==> src/rtl/regfile_stream_reader.sv <==
// regfile_stream_reader
//
// Sweeps a run of register-file words and presents them as a valid/ready stream.
// A sweep starts from IDLE on `start`. It reads min(count, N) words beginning at
// base_addr. The read address wraps modulo N.
//
// Stream handshake: a word transfers on a rising clk edge when m_valid=1 and
// m_ready=1. Once m_valid is raised, m_data/m_last (and rd_addr) stay stable
// until that transfer occurs. m_last marks the final word of the sweep.
//
// Ports
//   clk        : clock, all state updates on the rising edge
//   rst_n      : asynchronous active-low reset
//   start      : sweep request, only looked at in IDLE
//   base_addr  : first word address, sampled with start
//   count      : number of words to read (0..2N-1), sampled with start
//   rd_addr    : registered register-file read address
//   rd_data    : combinational register-file read data for rd_addr
//   m_data     : registered stream data
//   m_valid    : stream data valid
//   m_ready    : downstream accept
//   m_last     : final word of the sweep
//   busy       : high exactly while a sweep is in READ
//   done       : one-cycle pulse after the sweep completes (or for count=0)
//   dbg_state  : current FSM state (0=IDLE, 1=READ, 2=DONE)
module regfile_stream_reader #(
  parameter int M = 4,
  parameter int N = 16,
  parameter int W = 8
) (
  input  logic         clk,
  input  logic         rst_n,
  input  logic         start,
  input  logic [M-1:0] base_addr,
  input  logic [M:0]   count,
  output logic [M-1:0] rd_addr,
  input  logic [W-1:0] rd_data,
  output logic [W-1:0] m_data,
  output logic         m_valid,
  input  logic         m_ready,
  output logic         m_last,
  output logic         busy,
  output logic         done,
  output logic [1:0]   dbg_state
);

  typedef enum logic [1:0] {
    S_IDLE = 2'd0,
    S_READ = 2'd1,
    S_DONE = 2'd2
  } state_t;

  localparam logic [M:0] N_WORDS = (M+1)'(N);
  localparam logic [M:0] ONE     = (M+1)'(1);

  state_t       state;
  state_t       state_nxt;
  logic [M:0]   remaining;
  logic [M:0]   count_clamped;
  logic         hs;
  logic         capture;
  logic         launch;

  // A count larger than the register file still visits each word only once.
  assign count_clamped = (count > N_WORDS) ? N_WORDS : count;

  assign hs     = m_valid & m_ready;
  assign launch = (state == S_IDLE) && start && (count != '0);

  // Refill the output register whenever it is empty or being drained this edge.
  // This gives one word per cycle under m_ready=1 without a skid buffer.
  assign capture = (state == S_READ) && (remaining != '0) && (!m_valid || hs);

  // State register
  always_ff @(posedge clk or negedge rst_n) begin
    if (!rst_n) begin
      state <= S_IDLE;
    end else begin
      state <= state_nxt;
    end
  end

  // Next-state logic
  always_comb begin
    state_nxt = state;
    case (state)
      S_IDLE: begin
        if (start) begin
          state_nxt = (count == '0) ? S_DONE : S_READ;
        end
      end
      S_READ: begin
        // With nothing left to fetch, the word on the bus is the m_last one.
        if ((remaining == '0) && hs) begin
          state_nxt = S_DONE;
        end
      end
      S_DONE:  state_nxt = S_IDLE;
      default: state_nxt = S_IDLE;
    endcase
  end

  // Output logic
  always_comb begin
    busy      = (state == S_READ);
    done      = (state == S_DONE);
    dbg_state = state;
  end

  // Datapath: read address, word counter and stream output register
  always_ff @(posedge clk or negedge rst_n) begin
    if (!rst_n) begin
      rd_addr   <= '0;
      remaining <= '0;
      m_data    <= '0;
      m_valid   <= 1'b0;
      m_last    <= 1'b0;
    end else begin
      if (launch) begin
        rd_addr   <= base_addr;
        remaining <= count_clamped;
      end else if (capture) begin
        m_data    <= rd_data;
        m_valid   <= 1'b1;
        m_last    <= (remaining == ONE);
        rd_addr   <= rd_addr + 1'b1;
        remaining <= remaining - ONE;
      end else if ((state == S_READ) && (remaining == '0) && hs) begin
        m_valid   <= 1'b0;
        m_last    <= 1'b0;
      end
    end
  end

endmodule

==> config.mk <==
export PLATFORM = asap7
export DESIGN_NAME = regfile_stream_reader
export DESIGN_NICKNAME = d
export VERILOG_FILES = /design/src/rtl/regfile_stream_reader.sv
export SDC_FILE = /design/constraint.sdc
export NUM_CORES = 1
export LEC_CHECK = 0
export ABC_AREA = 1
export BUFFER_PORTS_ARGS = -buffer_cell BUFx2_ASAP7_75t_R
export CAP_MARGIN = 10
export CORE_ASPECT_RATIO = 1.1
export CORE_MARGIN = 1
export CORE_UTILIZATION = 38
export CORNER = TC
export CTS_CLUSTER_SIZE = 40
export DETAILED_ROUTE_END_ITERATION = 6
export PLACE_DENSITY = 0.59
export SLEW_MARGIN = 20
export SYNTH_ARGS = -nofsm -noshare
export SYNTH_HDL_FRONTEND = slang
export SYNTH_SLANG_ARGS = --single-unit
==> constraint.sdc <==
# times in ps, capacitances in fF
create_clock -name clk -period 270 [get_ports clk]
set_clock_uncertainty 20 [all_clocks]
set_input_delay 13.5 -clock clk [delete_from_list [all_inputs] [get_ports clk]]
set_output_delay 13.5 -clock clk [all_outputs]
set_load 5 [all_outputs]
==> reports/metrics.cfg, run 1 <==
[outcome]
status=finished, final reports clean

[timing]
relSlewSlack_pct=64.0
worst_hold_slack_ps=1.63
fin_crit_ps=260
hold_violations=0
max_freq_mhz=3850
worst_pin_slew_ps=115
tns_ps=0
fin_crit_sh_pct=96.3
fin_ws_ps=9.94
maxSlewViolCount=0
setup_violations=0

[cts]
cts_buffer_depth=2
clkSinkCount=21
h-tree-depth=1
cts_tree=built
clk_latency_ps=48
clk_transition_reported_paths_ps=39
root_buffer=BUFx2
cts_made_buffers=3

[finish]
areaGrowthSynthToFinish_pct=46.7
n_fill_cell=311
nets=301
fin_area_um2=31.2
fin_util_pct=58.3
drive_gt1_share_pct=45.9
multi_input_area_um2=11.2
antenna_cells=0
regArea_um2=7.96

[power]
power.switching_uw=331
p_per_area_nw_per_um2=22900
clkPwrFrac_pct=8.0
swShare_pct=46.4
pwr-share-comb_pct=66.0
p_int_uw=383
seqPwrFrac_pct=26.0
p_leak_nw=21.8
ir_drop_v=0.00422

[grt]
grt_max_degree=22
grt_usage_pct=6.00
grt_pass1_vias=1651
grt_pass1_wl_um=718
grt.overflow.total=0

[critical_path]
critical_path_class=reg2reg
path_max_fanout=9
cp_cell_sequence=BUFx3 -> NAND2x1 -> NOR2x2 -> OAI21x1 -> BUFx3 -> OAI21x1 -> OAI21x1
worstPathRequired_ps=281
rrSetupSlack_ps=10
r2r-end=remaining[0]
crit_path_frequent_cell=OAI21x1
cpPeakStageDelay_ps=68
r2r-start=dbg_state[0]
reg2regPathDepth=7
critPathSlowestCell=DFFASRHQNx1
start_kind=flop
cp-end-kind=flop
arrival_ps=271

[place]
placed_cell_area_um2=27.3
port_buffers=38
finalWeightedCongestion=0.502
pre_cts_slack_ps=2.00
dp_hpwl_um=294

[detailed_routing]
drc=0
antenna_left=0
wl_um=404
vias=1646
vias_per_cell=4.91
drt_iter0_drc=11
firstDrtPassIters=2
wire_per_inst_um=1.21

[die]
coreArea_um2=53.5
die_area_um2=89.8
ios=39
start_util_pct=39.7
num_rows=28
die_y_um=9.84
die_w_um=9.13

[job]
maxCapViolCount=0

[yosys]
synth_cells=161
yosysWarnings=1
synth.avg_cell_area_um2=0.132
yosysSeqAreaShare_pct=37.5
synth_cell_types=24
ys_ff_latch=21
netlist_area_um2=21.2

[worst_hold_path]
worstHoldPathType=in2reg
hold-path-endpoint=remaining[3]
min_from=count[3]
hold_path_depth=6

## synthesized netlist by cell type
cell type	n	area, µm²
OA21x2	1	0.102
INVx5	1	0.102
AND2x2	1	0.0875
NAND2x2	2	0.292
OAI21x1	15	1.75
NOR3x1	2	0.321
BUFx3	3	0.262
NOR2x2	4	0.583
NOR2x1	36	3.15
TIEHIx1	1	0.0437
BUFx6f	3	0.437
AND4x1	1	0.102
DFFASRHQNx1	21	7.96
AOI21x1	1	0.117
AND3x1	1	0.0875
AO21x1	2	0.175
INVx2	1	0.0583
NAND3x1	8	1.28
XNOR2x2	1	0.160
NAND2x1	17	1.49
INVx1	26	1.14
OR2x2	1	0.0875
XOR2x2	4	0.642
AO21x2	8	0.816
## routing by layer
layer / GRT usage (%) / up-vias / wire length, µm
M1: - / 702 / -
M2: 13.1 / 872 / 172
M3: 12.6 / 53 / 198
M4: 1.60 / 19 / 18
M5: 1.69 / 0 / 14
M6: 0 / 0 / 0
M7: 0 / - / 0
## worst max-delay path: cells and delay by family, from the launching register on
family | cells | cell delay [ps]
simple gates | 2 | 31
compound gates | 3 | 58
flops | 1 | 68
buf+inv | 2 | 64
## metrics by stage
stage	instances	power [mW]
2_1_floorplan	181	0.550
3_3_place_gp	284	0.644
3_5_place_dp	284	0.645
4_1_cts	334	0.712
5_1_grt	335	0.743
6_report	335	0.713
## registers in the layout, summed over array words and instances, names as in the netlist
name       flops
rd_addr        4
m_valid        1
dbg_state      2
remaining      5
m_data         8
m_last         1
## cell usage in the layout (no fill, tap or decap), drive strengths merged
master / synthesis / final
OA21: 1 / 1
OAI21: 15 / 15
AND4: 1 / 1
AOI21: 1 / 1
NOR3: 2 / 2
INV: 28 / 28
AND2: 1 / 1
DFFASRHQN: 21 / 21
XNOR2: 1 / 1
NAND2: 19 / 19
NOR2: 40 / 40
XOR2: 4 / 4
NAND3: 8 / 8
BUF: 6 / 104
OR2: 1 / 1
AO21: 10 / 10
TIEHI: 1 / 21
AND3: 1 / 1
## area by class of cell
class	instances	area share, %
Tie cell	21	2.95
Clock buffer	4	1.36
Inverter	28	4.16
Multi-Input combinational cell	105	36.1
Timing Repair Buffer	100	24.7
Tap cell	56	5.24
Sequential cell	21	25.5
## power groups by stage
stage / registers, mW / clock network (mW) / logic, mW
final: 0.186 / 0.0568 / 0.471
after global routing: 0.189 / 0.0594 / 0.494
after CTS: 0.187 / 0.0576 / 0.467
after detailed placement: 0.190 / 0 / 0.455
after global placement: 0.190 / 0 / 0.453
after floorplan: 0.197 / 0 / 0.353
## worst max path at each step
stage                            start      endpoint  slack (ps)  depth (start not counted)
after CTS                 dbg_state[0]    rd_addr[0]        0.08                          8
after global placement    dbg_state[0]    rd_addr[0]           5                          8
after detailed placement  dbg_state[0]    rd_addr[0]           2                          8
after floorplan           dbg_state[0]  remaining[0]           9                          7
after global routing      dbg_state[0]  remaining[0]        -0.1                          7
final                     dbg_state[0]  remaining[0]          10                          7
## logic make-up (layout without fill, tap and decap cells)
family          count (synthesis)  after routing  share of synthesized area, %
buf+inv                        34            132                          9.40
other cells                     1             21                         0.206
compound gates                 27             27                          13.9
xor+xnor                        5              5                          3.77
flops                          21             21                          37.5
simple gates                   73             73                          35.2
## what timing repair did
action	CTS	global route
hold buffers	46	0
endpoints found under the hold margin	42	0
setup buffers	0	1
setup endpoints to repair	0	8
gates resized for setup	0	1
Power figures use the tool's default switching activity.
==> inputs of run 2 (changes only) <==
--- a/config.mk
+++ b/config.mk
@@ -6,7 +6,6 @@
 export NUM_CORES = 1
 export LEC_CHECK = 0
 export ABC_AREA = 1
-export BUFFER_PORTS_ARGS = -buffer_cell BUFx2_ASAP7_75t_R
 export CAP_MARGIN = 10
 export CORE_ASPECT_RATIO = 1.1
 export CORE_MARGIN = 1
@@ -14,7 +13,9 @@
 export CORNER = TC
 export CTS_CLUSTER_SIZE = 40
 export DETAILED_ROUTE_END_ITERATION = 6
-export PLACE_DENSITY = 0.59
+export DONT_BUFFER_PORTS = 1
+export PLACE_DENSITY = 0.53
+export RECOVER_POWER = 50
 export SLEW_MARGIN = 20
 export SYNTH_ARGS = -nofsm -noshare
 export SYNTH_HDL_FRONTEND = slang
==> reports/metrics.cfg, run 2 (synthesized netlist as in run 1, its figures left out) <==
[timing]
fin_crit_sh_pct=98.6
relSlewSlack_pct=66.3
max_freq_mhz=3760
worst_pin_slew_ps=108
fin_crit_ps=266
grt_setup_unrepaired=yes
setup_violations=0
maxSlewViolCount=0
fin_ws_ps=3.80
tns_ps=0
hold_violations=0

[power]
ir_drop_v=0.00474
finalPower_uw=710
p_leak_nw=22.5
p_per_area_nw_per_um2=22800

[detailed_routing]
wl_um=448
wire_per_inst_um=1.37
firstDrtPassIters=2
vias_per_cell=5.19
vias=1692
drt_iter0_drc=20
antenna_left=0
drc=0

[critical_path]
critical_path_class=reg2reg
cp_cell_sequence=NAND2x1 -> NOR2x2 -> OAI21x1 -> BUFx6f -> NAND3x1 -> OAI21x1
cp.depth=6
critPathSlowestCell=DFFASRHQNx1
start_kind=flop
cpPeakStageDelay_ps=87
cp-end-kind=flop
path_max_fanout=8
reg2regPathDepth=6
worstPathRequired_ps=279
arrival_ps=276
critPathBufInv=1
cp_top_family=flip-flops
crit_path_frequent_cell=OAI21x1

[grt]
grt_pass1_wl_um=766
grt_pass1_vias=1782
grt_max_degree=22
grt_usage_pct=6.50
grt.overflow.total=0

[finish]
antenna_cells=0
mostFrequentLayoutCells=70 x BUFx2, 34 x NOR2x1, 26 x INVx1
reg_top3=m_data (8), remaining (5), rd_addr (4)
areaGrowthSynthToFinish_pct=46.5
nets=292
largest_reg_flops=8
drive_gt1_share_pct=45.6
final_common_cell=BUFx2
top_register=m_data

[die]
die_y_um=9.84
ios=39
start_util_pct=39.7
num_rows=28
die_w_um=9.13
die_area_um2=89.8
coreArea_um2=53.5

[cts]
root_buffer=BUFx2
clk_transition_reported_paths_ps=37
cts_made_buffers=3
cts_tree=built
clkSinkCount=21
h-tree-depth=1
cts_buffer_depth=2
clk_latency_ps=48

[job]
maxCapViolCount=0

[place]
port_buffers=0
finalWeightedCongestion=0.515
dp_hpwl_um=310
pre_cts_slack_ps=-4.12

[outcome]
status=finished, final reports clean

[worst_hold_path]
worstHoldPathType=in2async

## run 2: cell count changes in the layout (fill, tap and decap cells not counted)
cell,previous run,this run
NAND3x2,0,1
NAND2x2,2,3
BUFx6f,3,6
BUFx2,87,70
NAND3x1,8,7
NOR2x1,36,34
NOR2x2,4,6
NAND2x1,17,16
BUFx3,13,18
## run 2: power breakdown
| group | switching [mW] | leakage, nW | total (mW) | internal [mW] |
|---|---|---|---|---|
| clock network | 0.0292 | 0.512 | 0.0562 | 0.0270 |
| registers | 0.0384 | 3.64 | 0.190 | 0.152 |
| logic | 0.269 | 18.4 | 0.464 | 0.195 |
| total | 0.336 | 22.5 | 0.710 | 0.374 |
## run 2: what timing repair did
item | CTS | global route
endpoints found under the setup margin | 7 | 10
pin swaps | 0 | 6
hold buffers | 67 | 0
gates resized for setup | 1 | 7
hold endpoints to repair | 42 | 0
setup buffers | 5 | 2
gates cloned | 0 | 0
## run 2: stage by stage
step                std cells  hold slack [ps]  utilization (%)  cell area, µm²
detailed placement        248            -27.2             46.0            24.6
global route              326             2.22             58.2            31.1
global placement          248            -27.1             46.0            24.6
CTS                       324            0.734             57.1            30.5
floorplan                 181            -27.7                -            22.1
finish                    326             1.02             58.2            31.1
## run 2: routing by layer
| metal | routed length (µm) | vias up | track usage (%) |
|---|---|---|---|
| M3 | 231 | 80 | 14.5 |
| M1 | - | 683 | - |
| M4 | 33 | 25 | 2.09 |
| M6 | 0 | 0 | 0 |
| M5 | 23 | 0 | 2.35 |
| M2 | 159 | 904 | 12.5 |
| M7 | 0 | - | 0 |
## run 2: area by class of cell
cell class | instances | area (µm²)
well taps | 56 | 1.63
multi-input cells | 105 | 11.5
tie cells | 21 | 0.919
inverters | 28 | 1.30
flip-flops and latches | 21 | 7.96
repair buffers | 91 | 7.33
fillers | 304 | 22.4
clock buffers | 4 | 0.423
## run 2: final timing paths
kind / startpoint / to / slack [ps]
min in group clk: count[1] / remaining[1] / 2
setup / recovery: dbg_state[0] / rd_addr[2] / 4
max in group asynchronous: rst_n / dbg_state[0] / 204
setup reg to reg: dbg_state[0] / rd_addr[2] / 4
hold reg to reg: m_valid / m_valid / 43
hold / removal: rst_n / remaining[2] / 1
## run 2: worst reg2reg max path, stage delays in order, from the launching register on
cell and delay, ps:
DFFASRHQNx1 87, NAND2x1 34, NOR2x2 17, OAI21x1 31, BUFx6f 38, NAND3x1 13, OAI21x1 9
==> inputs of run 3 (changes only) <==
--- a/config.mk
+++ b/config.mk
@@ -9,12 +9,12 @@
 export CAP_MARGIN = 10
 export CORE_ASPECT_RATIO = 1.1
 export CORE_MARGIN = 1
-export CORE_UTILIZATION = 38
+export CORE_UTILIZATION = 30
 export CORNER = TC
 export CTS_CLUSTER_SIZE = 40
 export DETAILED_ROUTE_END_ITERATION = 6
 export DONT_BUFFER_PORTS = 1
-export PLACE_DENSITY = 0.53
+export PLACE_DENSITY = 0.44
 export RECOVER_POWER = 50
 export SLEW_MARGIN = 20
 export SYNTH_ARGS = -nofsm -noshare
==> reports/metrics.cfg, run 3 (synthesized netlist as in run 1, its figures left out) <==
[cts]
root_buffer=BUFx2
clkSinkCount=21
cts_tree=built
cts_made_buffers=3
cts_buffer_depth=2
clk_transition_reported_paths_ps=37
clk_latency_ps=48
h-tree-depth=1

[grt]
grt_pass1_vias=1738
grt_usage_pct=5.60
grt_pass1_wl_um=767
grt_max_degree=22
grt.overflow.total=0

[finish]
n_fill_cell=369
fin_area_um2=30.8
areaGrowthSynthToFinish_pct=44.8
mostFrequentLayoutCells=73 x BUFx2, 35 x NOR2x1, 26 x INVx1
final_common_cell=BUFx2
drive_gt1_share_pct=44.4
top_register=m_data
reg_top3=m_data (8), remaining (5), rd_addr (4)
antenna_cells=0
nets=292
largest_reg_flops=8

[die]
coreArea_um2=69.1
die_area_um2=108
num_rows=32
ios=39
die_w_um=10.0
die_y_um=10.8
start_util_pct=30.8

[job]
maxCapViolCount=0

[worst_hold_path]
worstHoldPathType=in2async

[timing]
fin_crit_ps=262
worst_pin_slew_ps=117
hold_violations=0
worst_hold_slack_ps=1.35
max_freq_mhz=3810
maxSlewViolCount=0
grt_setup_unrepaired=yes
fin_crit_sh_pct=97.2
setup_violations=0
relSlewSlack_pct=63.4

[critical_path]
cp-end-kind=flop
r2r-end=m_data[0]
rrSetupSlack_ps=8
crit_path_frequent_cell=NOR2x2
r2r-start=dbg_state[0]
critPathSlowestCell=DFFASRHQNx1
reg2regPathDepth=9
critPathBufInv=4
start_kind=flop
critical_path_class=reg2reg
cpPeakStageDelay_ps=68
worstPathRequired_ps=283
cp_top_family=buffers and inverters
cp_cell_sequence=BUFx3 -> INVx5 -> NAND2x2 -> NOR2x2 -> INVx2 -> NOR2x2 -> BUFx6f -> NOR2x1 -> AO21x2
path_max_fanout=8
arrival_ps=275

[detailed_routing]
drt_iter0_drc=21
wl_m3_um=242
drt-m2-wl_um=169
vias=1660
antenna_left=0
wire_per_inst_um=1.39
vias_per_cell=4.97
route.m4.wl_um=35
drc=0
wl_um=463
firstDrtPassIters=3

[power]
ir_drop_v=0.00424
p_per_area_nw_per_um2=22500
p_leak_nw=21.4

[place]
placed_cell_area_um2=25.0
dp_hpwl_um=320
finalWeightedCongestion=0.476
port_buffers=0

[outcome]
status=finished, final reports clean

run 3: changes by cell type in the layout (fill, tap and decap cells not counted):
cell	delta
NAND3x2	-1
NOR2x1	+1
NAND2x1	+1
NAND2x2	-1
BUFx10	-1
BUFx2	+3
BUFx6f	-3
NAND3x1	+1
BUFx3	+1
NOR2x2	-1
run 3: layout make-up:
cell class | instances | area (µm²) | share of cell area (%)
Multi-Input combinational cell | 105 | 11.3 | 36.7
Tie cell | 21 | 0.919 | 2.99
Inverter | 28 | 1.30 | 4.22
Clock buffer | 4 | 0.292 | 0.948
Sequential cell | 21 | 7.96 | 25.9
Timing Repair Buffer | 91 | 7.13 | 23.2
Tap cell | 64 | 1.87 | 6.07
run 3: layer usage:
layer,vias to the layer above,part of all wire [%],global-route usage [%]
M1,684,-,-
M2,896,37,10.6
M3,62,52,12.8
M4,18,7.6,1.85
M5,0,3.2,1.76
M6,0,0,0
M7,-,0,0
run 3: worst max path at each step:
stage / depth (start not counted) / to / start
after floorplan: 7 / remaining[0] / dbg_state[0]
after global placement: 7 / remaining[2] / dbg_state[0]
after detailed placement: 6 / m_data[3] / remaining[4]
after CTS: 9 / m_data[0] / dbg_state[0]
after global routing: 9 / m_data[7] / dbg_state[0]
final: 9 / m_data[0] / dbg_state[0]
run 3: power breakdown:
part / internal, mW / total [mW] / switching, mW
logic: 0.194 / 0.462 / 0.268
clock network: 0.0152 / 0.0439 / 0.0287
registers: 0.152 / 0.187 / 0.0353
run 3: per-stage QoR:
step | cells | utilization, % | setup WS [ps] | TNS [ps] | power [mW]
2_1_floorplan | 181 | - | 8.89 | 0 | 0.550
3_3_place_gp | 257 | 36.2 | 15.1 | 0 | 0.609
3_5_place_dp | 257 | 36.2 | 10.5 | 0 | 0.614
4_1_cts | 331 | 44.0 | 4.88 | 0 | 0.683
5_1_grt | 334 | 44.6 | -1.40 | -4.77 | 0.722
6_report | 334 | 44.6 | 7.61 | 0 | 0.693
run 3: timing repair:
action,CTS,global route
resized for setup,0,2
hold buffers,70,0
hold endpoints to repair,42,0
endpoints found under the setup margin,0,7
setup buffers,0,3
run 3: worst reg2reg max path: stages, from the launching register on:
cell and delay, ps:
DFFASRHQNx1 68, BUFx3 29, INVx5 9, NAND2x2 14
NOR2x2 14, INVx2 12, NOR2x2 20, BUFx6f 30
NOR2x1 13, AO21x2 17
